This design was run with modified .lib files in place of the original ASAP7 PDK's. Gate delays, capacitances and power were changed (see the excerpt below), so these are not the results of the original ASAP7. The PDK's .lef, .gds and wire RC files are unchanged.

$ cat src/rtl/urng_pkg.sv
// Shared taus88 constants, lane state types and the single-step function
// used by each 32-bit combined Tausworthe lane.
package urng_pkg;

  localparam int unsigned LANE_W = 32;

  // Component 1/2/3 shift amounts: pre-shift (q), post-shift (s), mask-shift (k).
  localparam int unsigned C1_Q = 13;
  localparam int unsigned C1_S = 19;
  localparam int unsigned C1_K = 12;
  localparam int unsigned C2_Q = 2;
  localparam int unsigned C2_S = 25;
  localparam int unsigned C2_K = 4;
  localparam int unsigned C3_Q = 3;
  localparam int unsigned C3_S = 11;
  localparam int unsigned C3_K = 17;

  localparam logic [LANE_W-1:0] C1_MASK = 32'hFFFF_FFFE;
  localparam logic [LANE_W-1:0] C2_MASK = 32'hFFFF_FFF8;
  localparam logic [LANE_W-1:0] C3_MASK = 32'hFFFF_FFF0;

  // A component seed must strictly exceed its floor, otherwise the
  // masked-off low bits leave the recurrence stuck in a short cycle.
  localparam logic [LANE_W-1:0] SEED_FLOOR_S1 = 32'd1;
  localparam logic [LANE_W-1:0] SEED_FLOOR_S2 = 32'd7;
  localparam logic [LANE_W-1:0] SEED_FLOOR_S3 = 32'd15;

  typedef struct packed {
    logic [LANE_W-1:0] s1;
    logic [LANE_W-1:0] s2;
    logic [LANE_W-1:0] s3;
  } taus88_state_t;

  typedef struct packed {
    taus88_state_t     state;
    logic [LANE_W-1:0] out;
  } taus88_step_t;

  function automatic taus88_step_t taus88_step(input taus88_state_t st);
    taus88_step_t      r;
    logic [LANE_W-1:0] b1;
    logic [LANE_W-1:0] b2;
    logic [LANE_W-1:0] b3;
    b1 = ((st.s1 << C1_Q) ^ st.s1) >> C1_S;
    b2 = ((st.s2 << C2_Q) ^ st.s2) >> C2_S;
    b3 = ((st.s3 << C3_Q) ^ st.s3) >> C3_S;
    r.state.s1 = ((st.s1 & C1_MASK) << C1_K) ^ b1;
    r.state.s2 = ((st.s2 & C2_MASK) << C2_K) ^ b2;
    r.state.s3 = ((st.s3 & C3_MASK) << C3_K) ^ b3;
    r.out      = r.state.s1 ^ r.state.s2 ^ r.state.s3;
    return r;
  endfunction

endpackage

$ cat src/rtl/taus88_lane.sv
// One 32-bit taus88 lane: three Tausworthe component registers seeded by
// parameters, advanced on en; lane_out is the output of the pending step.
module taus88_lane
  import urng_pkg::*;
#(
  parameter logic [31:0] S1 = 32'h243F_6A88,
  parameter logic [31:0] S2 = 32'h85A3_08D3,
  parameter logic [31:0] S3 = 32'h1319_8A2E
) (
  input  logic        clk,
  input  logic        rstn,
  input  logic        en,
  output logic [31:0] lane_out
);

  if (S1 <= SEED_FLOOR_S1) begin : g_bad_s1
    $error("taus88_lane: S1 seed must be > 1");
  end
  if (S2 <= SEED_FLOOR_S2) begin : g_bad_s2
    $error("taus88_lane: S2 seed must be > 7");
  end
  if (S3 <= SEED_FLOOR_S3) begin : g_bad_s3
    $error("taus88_lane: S3 seed must be > 15");
  end

  taus88_state_t state_q;
  taus88_state_t state_d;
  taus88_step_t  step;

  // NOTE: every variable gets a default before the if, so no latch is inferred.
  always_comb begin
    step    = taus88_step(state_q);
    state_d = state_q;
    if (en) state_d = step.state;
  end

  assign lane_out = step.out;

  // NOTE: state registers use non-blocking assignments; reset reloads seeds so a
  // mid-run reset replays the exact sequence.
  always_ff @(posedge clk) begin
    if (!rstn) state_q <= '{s1: S1, s2: S2, s3: S3};
    else       state_q <= state_d;
  end

endmodule

$ cat src/rtl/urng_64bit.sv
// 64-bit uniform PRNG: two independent taus88 lanes concatenated {hi, lo},
// one registered word per enabled clock with a matching valid flag.
module urng_64bit
  import urng_pkg::*;
#(
  parameter logic [31:0] HI_S1 = 32'h9E37_79B9,
  parameter logic [31:0] HI_S2 = 32'h7F4A_7C15,
  parameter logic [31:0] HI_S3 = 32'hF39C_C060,
  parameter logic [31:0] LO_S1 = 32'h243F_6A88,
  parameter logic [31:0] LO_S2 = 32'h85A3_08D3,
  parameter logic [31:0] LO_S3 = 32'h1319_8A2E
) (
  input  logic        clk,
  input  logic        rstn,
  input  logic        en,
  output logic [63:0] data_out,
  output logic        valid
);

  logic [31:0] hi_out;
  logic [31:0] lo_out;

  taus88_lane #(.S1(HI_S1), .S2(HI_S2), .S3(HI_S3)) u_hi (
    .clk      (clk),
    .rstn     (rstn),
    .en       (en),
    .lane_out (hi_out)
  );

  taus88_lane #(.S1(LO_S1), .S2(LO_S2), .S3(LO_S3)) u_lo (
    .clk      (clk),
    .rstn     (rstn),
    .en       (en),
    .lane_out (lo_out)
  );

  logic [63:0] data_q;
  logic [63:0] data_d;
  logic        valid_q;
  logic        valid_d;

  // Data holds its last word while idle; valid marks only freshly stepped words.
  always_comb begin
    data_d  = data_q;
    valid_d = en;
    if (en) data_d = {hi_out, lo_out};
  end

  always_ff @(posedge clk) begin
    if (!rstn) begin
      data_q  <= '0;
      valid_q <= 1'b0;
    end else begin
      data_q  <= data_d;
      valid_q <= valid_d;
    end
  end

  assign data_out = data_q;
  assign valid    = valid_q;

endmodule

$ cat config.mk
export PLATFORM = asap7
export DESIGN_NAME = urng_64bit
export DESIGN_NICKNAME = d
export VERILOG_FILES = /design/src/rtl/urng_pkg.sv /design/src/rtl/taus88_lane.sv /design/src/rtl/urng_64bit.sv
export SDC_FILE = /design/constraint.sdc
export NUM_CORES = 1
export LEC_CHECK = 0
export ABC_CLOCK_PERIOD_IN_PS = 275
export BC_NLDM_LIB_FILES = /design/modified/asap7sc7p5t_AO_RVT_FF_nldm_211120.lib /design/modified/asap7sc7p5t_INVBUF_RVT_FF_nldm_220122.lib /design/modified/asap7sc7p5t_OA_RVT_FF_nldm_211120.lib /design/modified/asap7sc7p5t_SIMPLE_RVT_FF_nldm_211120.lib /design/modified/asap7sc7p5t_SEQ_RVT_FF_nldm_220123.lib
export BUFFER_PORTS_ARGS = -buffer_cell BUFx2_ASAP7_75t_R
export CORE_UTILIZATION = 62
export CORNER = BC
export DETAILED_ROUTE_END_ITERATION = 6
export PLACE_DENSITY = 0.82
export SLEW_MARGIN = 5
export SYNTH_ARGS = -nofsm -noshare
export SYNTH_HDL_FRONTEND = slang
export SYNTH_SLANG_ARGS = --single-unit
$ cat constraint.sdc
# times in ps, capacitances in fF
create_clock -name clk -period 275 [get_ports clk]
set_input_delay 13.75 -clock clk [delete_from_list [all_inputs] [get_ports clk]]
set_output_delay 13.75 -clock clk [all_outputs]
set_load 1 [all_outputs]
$ cat asap7_excerpts/config.mk
# Some lines of asap7/config.mk
# The design's config.mk overrides what is set with ?=.
export DONT_USE_CELLS          = *x1p*_ASAP7* *xp*_ASAP7*
export DONT_USE_CELLS          += SDF* ICG*
export PLACE_DENSITY ?= 0.60
export MIN_ROUTING_LAYER       ?= M2
export MIN_CLK_ROUTING_LAYER   ?= M4
export MAX_ROUTING_LAYER       ?= M7
$ cat asap7_excerpts/tech.lef
# Some lines of asap7/lef/asap7_tech_1x_201209.lef
LAYER M2
  TYPE ROUTING ;
  DIRECTION HORIZONTAL ;
  WIDTH 0.018 ;
  PITCH 0.045 0.036 ;
END M2
LAYER M3
  TYPE ROUTING ;
  DIRECTION VERTICAL ;
  PITCH 0.036 ;
  WIDTH 0.018 ;
END M3
LAYER M4
  TYPE ROUTING ;
  DIRECTION HORIZONTAL ;
  PITCH 0.048 ;
  WIDTH 0.024 ;
END M4
LAYER M5
  TYPE ROUTING ;
  DIRECTION VERTICAL ;
  PITCH 0.048 ;
  WIDTH 0.024 ;
END M5
LAYER M6
  TYPE ROUTING ;
  DIRECTION HORIZONTAL ;
  PITCH 0.064 ;
  WIDTH 0.032 ;
END M6
LAYER M7
  TYPE ROUTING ;
  DIRECTION VERTICAL ;
  PITCH 0.064 ;
  WIDTH 0.032 ;
  TYPE ROUTING ;
  DIRECTION VERTICAL ;
END M7
# Some lines of asap7/lef/asap7sc7p5t_28_R_1x_220121a.lef
SITE asap7sc7p5t
  CLASS CORE ;
  SIZE 0.054 BY 0.270 ;
END asap7sc7p5t
$ cat asap7_excerpts/setRC.tcl
# Some lines of asap7/setRC.tcl
# Resistance in kohm and capacitance in fF, per um of wire. Final timing uses extracted values instead.
set_layer_rc -layer M2 -resistance 4.62311E-02 -capacitance 1.84542E-01
set_layer_rc -layer M3 -resistance 3.63251E-02 -capacitance 1.53955E-01
set_layer_rc -layer M4 -resistance 2.03083E-02 -capacitance 1.89434E-01
set_layer_rc -layer M5 -resistance 1.93005E-02 -capacitance 1.71593E-01
set_layer_rc -layer M6 -resistance 1.18619E-02 -capacitance 1.76146E-01
set_layer_rc -layer M7 -resistance 1.25311E-02 -capacitance 1.47030E-01
set_wire_rc -signal -resistance 3.23151E-02 -capacitance 1.73323E-01
set_wire_rc -clock -resistance 5.13971E-02 -capacitance 1.44549E-01
$ cat asap7_excerpts/modified/cells.lib
/* Modified .lib (not the original ASAP7 values) */
/* Excerpt of the modified library that the flow read. Cells: for some kinds of gate, the type with
   the most instances after synthesis of the first run. It also covers part of the worst setup path
   after layout of the first run. Delay tables are given for some arcs of that path, cut to the rows
   and columns near its slews and loads. Where several tables fit an arc's edges, the slowest sets
   its delay; tables that set no delay on this path are left out. Further tables are examples, with
   their first few index points only. All files have the units and conditions of the first. Other
   cells, attributes and tables are omitted. */
/* /design/modified/asap7sc7p5t_AO_RVT_FF_nldm_211120.lib (modified) */
library (asap7sc7p5t_AO_RVT_FF_nldm_211120) {
  delay_model : table_lookup;
  capacitive_load_unit (1,ff);
  leakage_power_unit : "1pW";
  time_unit : "1ps";
  voltage_unit : "1V";
  input_threshold_pct_fall : 50;
  input_threshold_pct_rise : 50;
  nom_voltage : 0.77;
  output_threshold_pct_fall : 50;
  output_threshold_pct_rise : 50;
  slew_lower_threshold_pct_fall : 10;
  slew_lower_threshold_pct_rise : 10;
  slew_upper_threshold_pct_fall : 90;
  slew_upper_threshold_pct_rise : 90;
  lu_table_template (delay_template_7x7_x1) {
    variable_1 : input_net_transition;
    variable_2 : total_output_net_capacitance;
  }
  cell (AO21x1_ASAP7_75t_R) {
    area : 0.08748;
    leakage_power () {
      value : 151.728;
    }
    pin (Y) {
      direction : output;
      function : "(A1 * A2) + (B)";
    }
    pin (A1) {
      direction : input;
      capacitance : 0.533207;
    }
    pin (A2) {
      direction : input;
      capacitance : 0.545389;
    }
    pin (B) {
      direction : input;
      capacitance : 0.545638;
    }
  }
  cell (AOI21x1_ASAP7_75t_R) {
    area : 0.11664;
    pin (Y) {
      direction : output;
      function : "(!A1 * !B) + (!A2 * !B)";
      timing () {
        related_pin : "A2";
        timing_sense : negative_unate;
        timing_type : combinational;
        cell_rise (delay_template_7x7_x1) {
          index_1 ("20, 40, 80");
          index_2 ("0.36, 0.72");
          values ( \
            "18.9778, 21.3807", \
            "23.7419, 26.6375", \
            "30.7359, 34.3446" \
          );
        }
      }
    }
    pin (A1) {
      direction : input;
      capacitance : 1.06622;
    }
    pin (A2) {
      direction : input;
      capacitance : 0.937202;
    }
    pin (B) {
      direction : input;
      capacitance : 1.06779;
    }
  }
}
/* /design/modified/asap7sc7p5t_INVBUF_RVT_FF_nldm_220122.lib (modified) */
library (asap7sc7p5t_INVBUF_RVT_FF_nldm_211120) {
  lu_table_template (delay_template_7x7_x1) {
    variable_1 : input_net_transition;
    variable_2 : total_output_net_capacitance;
  }
  cell (BUFx2_ASAP7_75t_R) {
    area : 0.0729;
    leakage_power () {
      value : 128.728;
    }
    pin (Y) {
      direction : output;
      function : "A";
      timing () {
        related_pin : "A";
        timing_sense : positive_unate;
        timing_type : combinational;
        cell_rise (delay_template_7x7_x1) {
          index_1 ("5, 10");
          index_2 ("1.44, 2.88, 5.76");
          values ( \
            "19.1212, 22.5672, 28.6779", \
            "21.4187, 24.856, 30.9704" \
          );
        }
      }
    }
    pin (A) {
      direction : input;
      capacitance : 0.478945;
    }
  }
  cell (INVx1_ASAP7_75t_R) {
    area : 0.04374;
    leakage_power () {
      value : 42.4011;
    }
    pin (Y) {
      direction : output;
      function : "!A";
      timing () {
        related_pin : "A";
        timing_sense : negative_unate;
        timing_type : combinational;
        cell_rise (delay_template_7x7_x1) {
          index_1 ("5, 10");
          index_2 ("0.72, 1.44");
          values ( \
            "6.79544, 9.37931", \
            "8.72925, 11.5796" \
          );
        }
      }
    }
    pin (A) {
      direction : input;
      capacitance : 0.670042;
    }
  }
}
/* /design/modified/asap7sc7p5t_OA_RVT_FF_nldm_211120.lib (modified) */
library (asap7sc7p5t_OA_RVT_FF_nldm_211120) {
  lu_table_template (delay_template_7x7_x1) {
    variable_1 : input_net_transition;
    variable_2 : total_output_net_capacitance;
  }
  cell (OA211x2_ASAP7_75t_R) {
    area : 0.11664;
    leakage_power () {
      value : 150.522;
    }
    pin (Y) {
      direction : output;
      function : "(A1 * B * C) + (A2 * B * C)";
      timing () {
        related_pin : "A1";
        timing_sense : positive_unate;
        timing_type : combinational;
        cell_rise (delay_template_7x7_x1) {
          index_1 ("5, 10");
          index_2 ("1.44, 2.88");
          values ( \
            "26.3282, 30.2512", \
            "28.259, 32.0518" \
          );
        }
      }
    }
    pin (A1) {
      direction : input;
      capacitance : 0.411286;
    }
    pin (A2) {
      direction : input;
      capacitance : 0.433518;
    }
    pin (B) {
      direction : input;
      capacitance : 0.332133;
    }
    pin (C) {
      direction : input;
      capacitance : 0.339918;
    }
  }
}
/* /design/modified/asap7sc7p5t_SIMPLE_RVT_FF_nldm_211120.lib (modified) */
library (asap7sc7p5t_SIMPLE_RVT_FF_nldm_250407) {
  lu_table_template (delay_template_7x7) {
    variable_1 : input_net_transition;
    variable_2 : total_output_net_capacitance;
  }
  power_lut_template (power_template_7x7) {
    variable_1 : input_transition_time;
    variable_2 : total_output_net_capacitance;
  }
  cell (AND2x2_ASAP7_75t_R) {
    area : 0.08748;
    cell_leakage_power : 191.004;
    leakage_power () {
      value : 191.004;
    }
    pin (Y) {
      direction : output;
      function : "(A * B)";
      timing () {
        related_pin : "A";
        timing_sense : positive_unate;
        timing_type : combinational;
        cell_rise (delay_template_7x7) {
          index_1 ("5, 10, 20");
          index_2 ("1.44, 2.88, 5.76");
          values ( \
            "17.152, 20.0889, 25.1551", \
            "18.2968, 21.2309, 26.2905", \
            "20.34, 23.2897, 28.3642" \
          );
        }
      }
    }
    pin (A) {
      direction : input;
      capacitance : 0.384558;
    }
    pin (B) {
      direction : input;
      capacitance : 0.392367;
    }
  }
  cell (NAND2x1_ASAP7_75t_R) {
    area : 0.08748;
    cell_leakage_power : 197.892;
    leakage_power () {
      value : 197.892;
    }
    pin (Y) {
      direction : output;
      function : "(!A) + (!B)";
      timing () {
        related_pin : "A";
        timing_sense : negative_unate;
        timing_type : combinational;
        cell_rise (delay_template_7x7) {
          index_1 ("5, 10");
          index_2 ("0.72, 1.44, 2.88");
          values ( \
            "11.1671, 14.0504, 19.655", \
            "13.5273, 16.4278, 22.0706" \
          );
        }
      }
      internal_power () {
        related_pin : "B";
        rise_power (power_template_7x7) {
          index_1 ("5, 10");
          index_2 ("0.72, 1.44");
          values ( \
            "0.305611, 0.334131", \
            "0.278735, 0.303479" \
          );
        }
      }
    }
    pin (A) {
      direction : input;
      capacitance : 0.938713;
    }
    pin (B) {
      direction : input;
      capacitance : 0.940078;
    }
  }
  cell (XNOR2x1_ASAP7_75t_R) {
    area : 0.17496;
    pin (Y) {
      direction : output;
      function : "(A * B) + (!A * !B)";
      timing () {
        related_pin : "B";
        timing_sense : positive_unate;
        timing_type : combinational;
        when : "A";
        cell_fall (delay_template_7x7) {
          index_1 ("20, 40, 80");
          index_2 ("0.72, 1.44, 2.88");
          values ( \
            "34.7134, 38.1626, 44.4608", \
            "43.1798, 46.7357, 53.1018", \
            "54.9515, 58.6656, 65.1779" \
          );
        }
      }
    }
    pin (A) {
      direction : input;
      capacitance : 1.52991;
    }
    pin (B) {
      direction : input;
      capacitance : 1.54631;
    }
  }
  cell (XNOR2x2_ASAP7_75t_R) {
    area : 0.16038;
    cell_leakage_power : 328.797;
    leakage_power () {
      value : 328.797;
    }
    pin (Y) {
      direction : output;
      function : "(A * B) + (!A * !B)";
      timing () {
        related_pin : "A";
        timing_sense : negative_unate;
        timing_type : combinational;
        when : "!B";
        cell_fall (delay_template_7x7) {
          index_1 ("20, 40, 80, 160");
          index_2 ("1.44, 2.88");
          values ( \
            "56.1845, 61.2896", \
            "62.6345, 67.7404", \
            "71.4913, 76.5865", \
            "83.2343, 88.3488" \
          );
        }
      }
      internal_power () {
        related_pin : "B";
        rise_power (power_template_7x7) {
          index_1 ("5, 10, 20");
          index_2 ("1.44, 2.88, 5.76");
          values ( \
            "2.30627, 2.34266, 2.37355", \
            "2.28424, 2.31845, 2.35123", \
            "2.27088, 2.30578, 2.33887" \
          );
        }
      }
    }
    pin (A) {
      direction : input;
      capacitance : 0.984838;
    }
    pin (B) {
      direction : input;
      capacitance : 0.923049;
    }
  }
}
/* /design/modified/asap7sc7p5t_SEQ_RVT_FF_nldm_220123.lib (modified) */
library (asap7sc7p5t_SEQ_RVT_FF_nldm_220123) {
  lu_table_template (delay_template_7x7) {
    variable_1 : input_net_transition;
    variable_2 : total_output_net_capacitance;
  }
  power_lut_template (passive_power_template_7x1) {
    variable_1 : input_transition_time;
  }
  cell (DFFHQNx1_ASAP7_75t_R) {
    area : 0.2916;
    leakage_power () {
      value : 342.084;
    }
    pin (QN) {
      direction : output;
      function : "IQN";
      timing () {
        related_pin : "CLK";
        timing_sense : non_unate;
        timing_type : rising_edge;
        cell_rise (delay_template_7x7) {
          index_1 ("5, 10, 20");
          index_2 ("2.88, 5.76, 11.52");
          values ( \
            "46.3609, 56.298, 73.6925", \
            "48.0387, 57.9981, 75.407", \
            "50.8711, 60.8098, 78.2029" \
          );
        }
      }
    }
    pin (CLK) {
      direction : input;
      capacitance : 0.53245;
      internal_power () {
        when : "(!D * !QN)";
        fall_power (passive_power_template_7x1) {
          index_1 ("5, 10");
          values ( \
            "0.985416, 0.977462" \
          );
        }
      }
    }
    pin (D) {
      direction : input;
      capacitance : 0.633777;
    }
    ff (IQN,IQNN) {
      clocked_on : "CLK";
      next_state : "!D";
    }
  }
}
Results with the modified .lib:
Word level (Yosys, flattened, before mapping) --
Cells that the tools add are included.
Cells by class: bitwise gates (word level) 16
Operators by type and width (number):
- 32-bit bitwise XOR | 10
- 32-bit by 13-bit bitwise XOR with 32-bit output | 2
- 32-bit by 21-bit bitwise XOR with 32-bit output | 2
- 32-bit by 7-bit bitwise XOR with 32-bit output | 2
Word-level totals: register bits after elaboration 257, input bits 3, word-level logic and storage cells 24, output and inout bits 65

Logic depth before layout (Yosys ltp) --
Gate-level depths: netlist of the first run.
depth after elaboration 4, gate-level depth with buffers 7, depth with buffers taken out 4

Modules after synthesis --
From an unflattened synthesis of the first run, not the netlist that was laid out.
Unflattened totals: cell total of the unflattened synthesis 1441, area total of the unflattened synthesis 188.213 µm²
Modules (own cells, without submodules):
- taus88_lane (u_lo) | sequential area each 25.661 µm², instances 1, area each 73.425 µm², cells each 552
- taus88_lane (u_hi) | sequential area each 25.661 µm², instances 1, area each 73.002 µm², cells each 545
- urng_64bit | sequential area each 18.954 µm², instances 1, area each 41.786 µm², cells each 344

Least setup slack after synthesis of the first run --
Ideal clock, no wire load.
kind register to register, start point register u_lo.state_q[80] (netlist name), end point register data_q[10], in the netlist data_out[10], buffers on the path 0, clock period less this slack 239.8 ps, library setup time 16.7 ps, data required time 258.3 ps, stages on the path, launching flop included 5, setup slack 35.2 ps, data arrival time 223.1 ps, cells stage by stage DFFHQNx1 > XNOR2x2 > XNOR2x1 > XOR2x2 > OA21x2
Between the ends: word-level cells in the longest chain between the ends 4
Ends and longest elaborated chain:
- start, declared | RTL line taus88_lane.sv:26 | taus88_state_t state_q;
- start signal, assigned | RTL line taus88_lane.sv:42 | if (!rstn) state_q <= '{s1: S1, s2: S2, s3: S3};
- start signal, assigned | RTL line taus88_lane.sv:43 | else state_q <= state_d;
- 32-bit bitwise XOR | RTL line urng_pkg.sv:44 | b1 = ((st.s1 << C1_Q) ^ st.s1) >> C1_S;
- 32-bit by 13-bit bitwise XOR with 32-bit output | RTL line urng_pkg.sv:47 | r.state.s1 = ((st.s1 & C1_MASK) << C1_K) ^ b1;
- 32-bit bitwise XOR (2 in a row) | RTL line urng_pkg.sv:50 | r.out = r.state.s1 ^ r.state.s2 ^ r.state.s3;
- end signal, assigned | RTL line urng_64bit.sv:54 | data_q <= data_d;
- end, declared | RTL line urng_64bit.sv:37 | logic [63:0] data_q;
Every way passes these cells. A chain may end at the register's enable or synchronous reset.

Final worst setup path of the first run --
start point register u_lo.state_q[57] (netlist name), end point register data_q[2], in the netlist data_out[2]
Between the ends: word-level cells in the longest chain between the ends 4
Ends and longest elaborated chain:
- 32-bit bitwise XOR | RTL line urng_pkg.sv:45 | b2 = ((st.s2 << C2_Q) ^ st.s2) >> C2_S;
- 32-bit by 7-bit bitwise XOR with 32-bit output | RTL line urng_pkg.sv:48 | r.state.s2 = ((st.s2 & C2_MASK) << C2_K) ^ b2;
- 32-bit bitwise XOR (2 in a row) | RTL line urng_pkg.sv:50
Every way passes these cells.

Cells and area after synthesis of the first run, for the excerpt's cell types --
Instances and area:
- DFFHQNx1 | number 241, area of all instances 70.276 µm²
- NAND2x1 | number 215, area of all instances 18.808 µm²
- BUFx2 | number 206, area of all instances 15.017 µm²
- OA211x2 | number 130, area of all instances 15.163 µm²
- INVx1 | number 130, area of all instances 5.686 µm²
- XNOR2x2 | number 119, area of all instances 19.085 µm²
- AND2x2 | number 84, area of all instances 7.348 µm²
- AO21x1 | number 83, area of all instances 7.261 µm²
- XNOR2x1 | number 36, area of all instances 6.299 µm²
- AOI21x1 | number 7, area of all instances 0.816 µm²
- other types (8) | number 107, area of all instances 14.230 µm²
- all cells | number 1358, area of all instances 179.990 µm²

Worst setup path after layout of the first run, arc by arc --
With extracted wires. A load is pins plus wire; the timer also models wire resistance, so a delay can differ from the table's value at that load.
Launch: kind register to register, launch clock arrival 111.7 ps
Arc by arc:
- DFFHQNx1 | timing arc CLK->QN, edges rise->rise, wire delay to the input 0.0 ps, slew at the input 17.6 ps, load 4.62 fF, cell delay 55.8 ps
- XNOR2x2 | timing arc A->Y, edges rise->fall, wire delay to the input 0.9 ps, slew at the input 40.6 ps, load 2.66 fF, cell delay 66.8 ps
- XNOR2x1 | timing arc B->Y, edges fall->fall, wire delay to the input 0.7 ps, slew at the input 24.6 ps, load 2.13 fF, cell delay 43.0 ps
- XNOR2x1 | timing arc B->Y, edges fall->fall, wire delay to the input 0.4 ps, slew at the input 33.3 ps, load 1.03 fF, cell delay 41.9 ps
- AOI21x1 | timing arc A2->Y, edges fall->rise, wire delay to the input 0.1 ps, slew at the input 27.5 ps, load 0.69 fF, cell delay 23.2 ps
At the end point: data arrival time 344.4 ps, data required time 372.1 ps, setup slack 27.7 ps

Results with the modified .lib:
==> results.py, run 1 <==
metrics = {
    "global_route": {
        "grt_pass1_wl_um": 4750,
        "grt_max_degree": 80,
        "grt_overflow_total": 0,
        "grt_util_all_layers_pct": 10.1,
        "grt_pass1_vias": 9012,
    },
    "status": {
        "outcome": "completed",
    },
    "die": {
        "start_util_pct": 63.2,
        "core_um2": 285,
        "ios": 68,
        "die_h_um": 19.0,
        "die_x_um": 19.0,
        "dieArea_um2": 362,
        "row_count": 62,
    },
    "routing": {
        "num_vias": 10000,
        "first_pass_iters": 6,
        "drt_wl_total_um": 3050,
        "drc": 0,
        "first_iter_violations": 299,
        "wl_per_cell_um": 2.14,
        "ant_nets": 0,
        "viasPerCell": 7.05,
    },
    "timing": {
        "setup_tns_ps": 0,
        "final_max_slew_viol_count": 0,
        "skew_ps": 6.99,
        "timing.final.crit_period_ps": 247,
        "fin_crit_sh_pct": 89.9,
        "rsz0062_at_grt": "false",
        "timing.hold.ws_ps": 15.3,
        "fin_ws_ps": 27.7,
        "fmax_mhz": 4040,
        "max_slew_margin_pct": 61.2,
        "hold_violations": 0,
        "tightest_slew_ps": 124,
        "finalSetupViolCount": 0,
    },
    "logic_synthesis": {
        "synth_fp_nets": 1361,
        "yosysTopAreaCellShare_pct": 39.0,
        "synth-seq-cells": 241,
        "synthTopCellsByCount": "DFFHQNx1 (241), NAND2x1 (215), BUFx2 (206)",
        "synth_cell_types": 18,
        "synth_warnings": 1,
        "async_reset_ff_share_pct": 0,
        "ys_seq_area_share_pct": 39.0,
        "avgSynthCellArea_um2": 0.133,
        "synth_ff_type": "DFFHQNx1",
        "synth_cells": 1358,
        "yosysMostFrequentCell": "DFFHQNx1",
        "syn_area_um2": 180,
        "synthTopCellsByArea": "DFFHQNx1 (39%), XNOR2x2 (11%), NAND2x1 (10%)",
        "synth_area_leader_cell": "DFFHQNx1",
    },
    "setup_path": {
        "crit_type": "reg2reg",
        "crit_path_end_kind": "register",
        "cpMostUsedCell": "XNOR2x1",
        "start_kind": "register",
        "worstPathRequired_ps": 372,
        "critPathTopFamily": "XOR/XNOR gates",
        "crit_fanout": 4,
        "path_buf_inv": 0,
        "cp.arrival_ps": 344,
        "worstPathCellList": "XNOR2x2, XNOR2x1, XNOR2x1, AOI21x1",
        "crit_path_top_delay_cell": "XNOR2x2",
        "slowest_delay_ps": 67,
    },
    "cts": {
        "path_clk_slew_ps": 19,
        "cts_buffers": 31,
        "clk_latency_ps": 113,
        "cts_tree": "built",
        "cts.sinks": 241,
        "root_buffer": "BUFx4",
        "cts.repair.resized": 0,
        "cts_buffer_depth": 3,
        "h-tree-depth": 1,
    },
    "cells_and_area": {
        "final_util_pct": 64.8,
        "fill_cells": 1331,
        "drive_above_1_share_pct": 44.6,
        "insertedDiodeCount": 0,
        "finalNetCount": 1281,
        "area_growth_pct": 2.45,
    },
    "power": {
        "ir_worst_vdd_v": 0.00873,
        "leakage_nw": 259,
        "cellPowerDensity_nw_per_um2": 25400,
    },
    "min_path": {
        "min-delay-path-class": "in2reg",
    },
    "place": {
        "gp_congestion": 0.566,
        "post-dp-hpwl_um": 2160,
        "dpl_worst_slack_ps": 31.6,
        "port_buffers": 67,
    },
    "flow_run": {
        "maxCapViolCount": 0,
    },
}
worst reg2reg max path, stage by stage (launching register included):
cell	delay (ps)
DFFHQNx1	56
XNOR2x2	68
XNOR2x1	44
XNOR2x1	42
AOI21x1	23
repair_timing:
item,in CTS,in global routing
setup buffers,0,0
hold buffers,7,0
endpoints found under the hold margin,135,0
logic make-up (layout without fill, tap and decap cells):
| logic type | Yosys count | after routing | synth area share (%) |
|---|---|---|---|
| xor+xnor | 210 | 210 | 19.0 |
| flops | 241 | 241 | 39.0 |
| compound gates | 266 | 266 | 15.6 |
| simple gates | 299 | 299 | 14.5 |
| buf+inv | 342 | 285 | 11.8 |
through the flow:
stage	cells	instance area (um^2)	power, W
detailed placement	1362	176	0.00325
CTS	1425	184	0.00468
finish	1425	184	0.00468
global route	1425	184	0.00477
floorplan	1358	180	0.00319
global placement	1362	176	0.00324
flip-flops by register name, indices dropped and copies added (netlist names):
name          flops
u_hi.state_q     88
valid             1
u_lo.state_q     88
data_out         64
area by class of cell:
type	count	area, um^2	share of cell area, %
clock buffers	55	8.06	4.37
clock inverters	1	0.0583	0.0316
inverters	131	5.80	3.15
multi-input cells	775	88.4	48.0
flip-flops and latches	241	70.3	38.1
well taps	124	3.62	1.96
repair buffers	98	8.16	4.43
path summary, 6_finish.rpt:
kind / from / to / slack [ps] / depth (start not counted)
hold reg to reg: u_hi.state_q[5] / u_hi.state_q[5] / 60 / 3
setup / recovery: u_lo.state_q[57] / data_out[2] / 28 / 4
hold / removal: rstn / u_lo.state_q[17] / 15 / 5
setup reg to reg: u_lo.state_q[57] / data_out[2] / 28 / 4
metal layers:
metal | share of wire [%] | wire length [um] | global-route usage (%)
M5 | 2.0 | 62 | 1.83
M2 | 43 | 1300 | 27.1
M4 | 11 | 325 | 2.63
M3 | 45 | 1360 | 18.0
M7 | 0 | 0 | 0
M6 | 0 | 0 | 0
cell usage in the layout (no fill, tap or decap):
cell type / synthesis / layout
AO21x1: 83 / 83
BUFx2: 206 / 72
INVx6: 0 / 1
BUFx16f: 0 / 1
BUFx5: 0 / 2
DFFHQNx1: 241 / 241
NAND2x1: 215 / 215
BUFx4: 0 / 3
BUFx8: 0 / 28
OA211x2: 130 / 130
INVx1: 130 / 130
AOI21x1: 7 / 7
XOR2x2: 54 / 54
XNOR2x1: 36 / 36
AND2x2: 84 / 84
XOR2x1: 1 / 1
OAI21x1: 8 / 8
BUFx3: 3 / 28
XNOR2x2: 119 / 119
BUFx6f: 1 / 19
INVx2: 1 / 1
OA21x2: 38 / 38
power breakdown:
part | total, W | switching (W) | internal (W)
Combinational | 0.00113 | 0.000311 | 0.000817
Sequential | 0.00207 | 0.0000999 | 0.00197
Clock | 0.00148 | 0.000480 | 0.00100
(Power assumes the default switching activity.)
==> run 2, diff against run 1 <==
- SYNTH_HIERARCHICAL: not set -> 1
- SYNTH_MINIMUM_KEEP_SIZE: not set -> 0
Results with the modified .lib:
==> run 2 against run 1 <==
Fmax down 4.9%; wire length up 3.5%; count of clock-buffer cells in the layout increased by 2; register-to-register slack got worse by 13 ps; clock power barely moved; critical path type unchanged; synthesized cell count grew 6.1%; highest routed layer unchanged; design area rose by 4.3%; via count increased by 4.0%.
==> results.py, run 2 <==
metrics = {
    "logic_synthesis": {
        "syn_area_um2": 188,
        "synthTopCellsByArea": "DFFHQNx1 (37%), BUFx2 (8.3%), XNOR2x2 (8.2%)",
        "yosysTopAreaCellShare_pct": 37.3,
        "ys_seq_area_share_pct": 37.3,
        "avgSynthCellArea_um2": 0.131,
        "synth_area_leader_cell": "DFFHQNx1",
        "synth_warnings": 34,
        "async_reset_ff_share_pct": 0,
        "synth_ff_type": "DFFHQNx1",
        "synth_fp_nets": 1444,
        "yosysMostFrequentCell": "DFFHQNx1",
        "synth-seq-cells": 241,
        "synth_cells": 1441,
        "synth_cell_types": 19,
        "synthTopCellsByCount": "DFFHQNx1 (241), BUFx2 (214), AND2x2 (159)",
    },
    "setup_path": {
        "crit_type": "reg2reg",
        "cp.arrival_ps": 355,
        "r2r_start": "u_lo/state_q[13]",
        "worstPathRequired_ps": 370,
        "crit_path_top_delay_cell": "DFFHQNx1",
        "slowest_delay_ps": 63,
        "cp-startpoint": "u_lo/state_q[13]",
        "rrSetupSlack_ps": 15,
        "ff2ff_path_depth": 5,
        "crit_path_end_kind": "register",
        "start_kind": "register",
        "crit_fanout": 5,
        "rr_endpoint": "data_out[5]",
        "cpMostUsedCell": "XNOR2x1",
        "worstPathCellList": "XNOR2x1, XNOR2x1, XNOR2x1, AND2x2, OA21x2",
    },
    "place": {
        "port_buffers": 67,
        "dpl_cell_area_um2": 183,
        "dp_cells": 1444,
        "gp_congestion": 0.574,
        "post-dp-hpwl_um": 2270,
    },
    "power": {
        "comb_power_share_pct": 24.9,
        "switchingPower_w": 0.000928,
        "seqPwrFrac_pct": 43.7,
        "cellPowerDensity_nw_per_um2": 25000,
        "clkPwrFrac_pct": 31.4,
        "swShare_pct": 19.3,
        "ir_worst_vdd_v": 0.00651,
        "p_int_w": 0.00388,
        "leakage_nw": 267,
        "total_power_w": 0.00481,
    },
    "routing": {
        "first_iter_violations": 245,
        "drc": 0,
        "num_vias": 10400,
        "drt_wl_total_um": 3150,
        "wl_m4_um": 381,
        "ant_nets": 0,
        "wl_per_cell_um": 2.08,
        "viasPerCell": 6.91,
        "dr.max_layer_used": "M5",
        "m3_length_um": 1370,
        "first_pass_iters": 4,
        "drt-m2-wl_um": 1330,
    },
    "timing": {
        "fmax_mhz": 3840,
        "final_max_slew_viol_count": 0,
        "skew_ps": 5.74,
        "tightest_slew_ps": 105,
        "timing.final.crit_period_ps": 260,
        "fin_crit_sh_pct": 94.6,
        "rsz0062_at_grt": "false",
        "hold_violations": 0,
        "setup_tns_ps": 0,
        "max_slew_margin_pct": 67.2,
        "finalSetupViolCount": 0,
    },
    "cells_and_area": {
        "drive_above_1_share_pct": 47.0,
        "fill_cells": 1373,
        "final_util_pct": 64.0,
        "area_growth_pct": 2.20,
        "regArea_um2": 70.3,
        "finalNetCount": 1362,
        "post-route-cell-area_um2": 192,
        "final_common_cell": "DFFHQNx1",
        "multi_input_area_um2": 94.0,
        "final_cell_mix": "DFFHQNx1 (241), AND2x2 (159), NAND2x1 (148)",
        "fin_cells": 1512,
        "insertedDiodeCount": 0,
    },
    "global_route": {
        "grt_pass1_vias": 9273,
        "grt_pass1_wl_um": 4900,
        "grt_max_degree": 59,
        "grt_util_all_layers_pct": 9.97,
        "grt_overflow_total": 0,
    },
    "die": {
        "start_util_pct": 62.6,
        "ios": 68,
        "row_count": 64,
        "core_um2": 300,
        "die_h_um": 19.4,
        "die_x_um": 19.4,
        "dieArea_um2": 377,
    },
    "status": {
        "outcome": "completed",
    },
    "min_path": {
        "min-delay-path-class": "in2reg",
        "worstHoldStart": "en",
        "min_delay_path_depth": 5,
        "holdPathEnd": "u_lo/state_q[5]",
    },
    "flow_run": {
        "maxCapViolCount": 0,
    },
    "cts": {
        "cts_buffer_depth": 3,
        "h-tree-depth": 2,
        "clk_latency_ps": 104,
        "cts.sinks": 241,
        "root_buffer": "BUFx4",
        "cts_buffers": 34,
        "path_clk_slew_ps": 17,
        "cts_tree": "built",
    },
}
==> run 2: how the worst max path moves through the flow <==
stage	cells after the start	slack (ps)	to
2_1_floorplan	6	8	data_out[12]
3_3_place_gp	5	8	data_out[37]
3_5_place_dp	5	8	data_out[37]
4_1_cts	5	15	data_out[37]
5_1_grt	5	7	data_out[37]
6_report	5	15	data_out[5]
==> run 2: what timing repair did <==
item                                   4_1_cts  5_1_grt
hold buffers                                 7        0
endpoints found under the hold margin      122        0
gates resized for setup                      0        0
setup buffers                                0        0
==> run 2: cell type report <==
type	instances	area share (%)
Clock buffer	57	4.27
Sequential cell	241	36.5
Multi-Input combinational cell	839	48.9
Tap cell	128	1.94
Timing Repair Buffer	120	5.43
Clock inverter	4	0.144
Inverter	123	2.83
==> run 2: kinds of logic after synthesis <==
logic type,Yosys count,share of synthesized area [%]
flip-flops,241,37.3
buffers and inverters,361,12.7
AO/OA/AOI/OAI,240,13.5
XOR/XNOR,210,18.3
AND/OR/NAND/NOR,389,18.1
==> run 2: through the flow <==
stage          setup WS [ps]  hold slack (ps)
2_1_floorplan           8.27             40.7
3_3_place_gp            8.23             52.9
3_5_place_dp            7.97             52.6
4_1_cts                 14.6             5.57
5_1_grt                 6.92             7.68
6_report                14.8             12.2
==> run 2: metal layers <==
layer,up-vias,track usage (%)
M7,-,0
M6,0,0
M5,0,1.94
M4,75,2.24
M3,631,17.6
M2,5674,27.2
M1,4068,-
==> run 2: power groups by stage <==
stage	combinational, W	clock (W)	sequential, W
global route	0.00124	0.00156	0.00211
finish	0.00120	0.00151	0.00210
global placement	0.00119	0	0.00216
floorplan	0.00125	0	0.00214
detailed placement	0.00120	0	0.00216
CTS	0.00120	0.00152	0.00210
==> run 2: worst max-delay path: cells and delay by family (launching register included) <==
kind / cells / cell delay [ps]
simple gates: 1 / 22
flops: 1 / 63
xor+xnor: 3 / 144
compound gates: 1 / 21
==> run 3, diff against run 2 <==
- CORE_UTILIZATION: 62 -> 63
- CTS_BUF_LIST: not set -> BUFx4_ASAP7_75t_R
- PLACE_DENSITY: 0.82 -> 0.83
Results with the modified .lib:
==> run 3 against run 2 <==
Sequential power about the same; worst setup slack worse by 5.3 ps; design area is essentially flat; sequential cell count unchanged; worst hold slack worse by 2.6 ps; die area shrank 1.4%; register-to-register slack got worse by 5 ps; count of clock-buffer cells in the layout up 13; clock power fell by 13%; global-route usage is 0.67 points higher; highest routed layer unchanged.
==> results.py, run 3 (synthesized netlist as in run 2, its figures left out) <==
metrics = {
    "setup_path": {
        "slowest_delay_ps": 58,
        "ff2ff_path_depth": 5,
        "worstPathCellList": "XNOR2x1, XNOR2x1, XNOR2x1, AND2x2, OA21x2",
        "start_kind": "register",
        "worstPathRequired_ps": 372,
        "r2r_start": "u_hi/state_q[12]",
        "crit_fanout": 5,
        "critPathTopFamily": "XOR/XNOR gates",
        "crit_type": "reg2reg",
        "path_buf_inv": 0,
        "crit_path_top_delay_cell": "DFFHQNx2",
        "cp.arrival_ps": 362,
        "cpMostUsedCell": "XNOR2x1",
        "rr_endpoint": "data_out[36]",
        "rrSetupSlack_ps": 10,
        "crit_path_end_kind": "register",
    },
    "power": {
        "leakage_nw": 266,
        "total_power_w": 0.00461,
        "cellPowerDensity_nw_per_um2": 24000,
        "ir_worst_vdd_v": 0.00809,
    },
    "min_path": {
        "min_delay_path_depth": 5,
        "min-delay-path-class": "in2reg",
        "worstHoldStart": "rstn",
        "holdPathEnd": "u_lo/state_q[16]",
    },
    "place": {
        "port_buffers": 67,
        "gp_congestion": 0.584,
        "post-dp-hpwl_um": 2370,
        "dp_cells": 1453,
        "dpl_cell_area_um2": 184,
    },
    "routing": {
        "first_iter_violations": 225,
        "m3_length_um": 1420,
        "drt-m2-wl_um": 1340,
        "drt_wl_total_um": 3250,
        "viasPerCell": 6.94,
        "num_vias": 10600,
        "ant_nets": 0,
        "wl_per_cell_um": 2.12,
        "first_pass_iters": 4,
        "drc": 0,
        "wl_m4_um": 422,
    },
    "cts": {
        "cts_tree": "built",
        "path_clk_slew_ps": 18,
        "post-cts-setup-buffer-count": 0,
        "clk_latency_ps": 106,
        "cts_buffers": 48,
        "root_buffer": "BUFx4",
        "h-tree-depth": 2,
        "cts.sinks": 241,
        "cts_buffer_depth": 3,
    },
    "die": {
        "die_x_um": 19.3,
        "core_um2": 293,
        "row_count": 63,
        "ios": 68,
        "start_util_pct": 64.2,
        "die_h_um": 19.3,
        "dieArea_um2": 372,
    },
    "cells_and_area": {
        "finalNetCount": 1386,
        "area_growth_pct": 2.12,
        "final_common_cell": "DFFHQNx1",
        "fin_cells": 1534,
        "post-route-cell-area_um2": 192,
        "drive_above_1_share_pct": 47.9,
        "fill_cells": 1360,
        "insertedDiodeCount": 0,
        "regArea_um2": 70.3,
        "final_cell_mix": "DFFHQNx1 (240), AND2x2 (159), NAND2x1 (148)",
        "multi_input_area_um2": 94.0,
    },
    "timing": {
        "final_max_slew_viol_count": 0,
        "rsz0062_at_grt": "false",
        "hold_violations": 0,
        "timing.final.crit_period_ps": 265,
        "max_slew_margin_pct": 61.8,
        "fmax_mhz": 3770,
        "fin_crit_sh_pct": 96.5,
        "skew_ps": 6.95,
        "tightest_slew_ps": 122,
        "finalSetupViolCount": 0,
    },
    "status": {
        "outcome": "completed",
    },
    "global_route": {
        "grt_pass1_vias": 9580,
        "grt_max_degree": 71,
        "grt_overflow_total": 0,
        "grt_pass1_wl_um": 5040,
        "grt_util_all_layers_pct": 10.6,
    },
    "flow_run": {
        "maxCapViolCount": 0,
    },
}
## run 3: cell count changes in the layout (fill, tap and decap cells not counted)
cell      delta
DFFHQNx1     -1
INVx5        -1
BUFx4       +65
DFFHQNx2     +1
BUFx2        -1
BUFx6f       -5
INVx2        +2
BUFx8       -32
BUFx3        -4
## run 3: layer usage
metal,global-route usage [%],share of wire [%],up-vias
M3,19.0,44,638
M5,1.98,2.0,0
M7,0,0,-
M1,-,-,4122
M6,0,0,0
M2,28.7,41,5804
M4,2.72,13,79
## run 3: metrics by stage
| stage | setup WS [ps] | TNS, ps | util, % | hold WS (ps) |
|---|---|---|---|---|
| floorplan | 8.27 | 0 | - | 40.7 |
| global placement | -1.90 | -1.90 | 62.9 | 59.5 |
| detailed placement | 0.542 | 0 | 62.9 | 59.4 |
| CTS | 4.69 | 0 | 65.6 | 7.91 |
| global route | 5.28 | 0 | 65.6 | 7.46 |
| finish | 9.57 | 0 | 65.6 | 9.63 |
## run 3: worst min-delay path, delay by kind of cell
family | cells | cell delay [ps]
buffers and inverters | 4 | 103
AO/OA/AOI/OAI | 1 | 10
## run 3: final cells by class
cell class,count,share of cell area [%]
Timing Repair Buffer,130,5.92
Clock buffer,70,3.72
Sequential cell,241,36.6
Multi-Input combinational cell,839,48.9
Inverter,123,2.83
Clock inverter,5,0.152
Tap cell,126,1.91
## run 3: report_power, final
group | switching, W | internal, W | total (W)
registers | 0.000112 | 0.00198 | 0.00210
logic | 0.000329 | 0.000884 | 0.00121
clock network | 0.000478 | 0.000827 | 0.00131
total | 0.000919 | 0.00370 | 0.00461
## run 3: what timing repair did
item | in CTS | in global routing
hold buffers | 6 | 0
resized for setup | 0 | 1
endpoints found under the hold margin | 110 | 0
endpoints found under the setup margin | 0 | 1
## run 3: worst max-delay path by stage
stage	startpoint	endpoint	slack, ps	cells past startpoint
after floorplan	u_lo/state_q[82]	data_out[12]	8	6
after global placement	u_hi/state_q[12]	data_out[36]	-2	5
after detailed placement	u_hi/state_q[12]	data_out[36]	0.5	5
after CTS	u_hi/state_q[12]	data_out[36]	5	5
after global routing	u_hi/state_q[12]	data_out[36]	5	5
final	u_hi/state_q[12]	data_out[36]	10	5
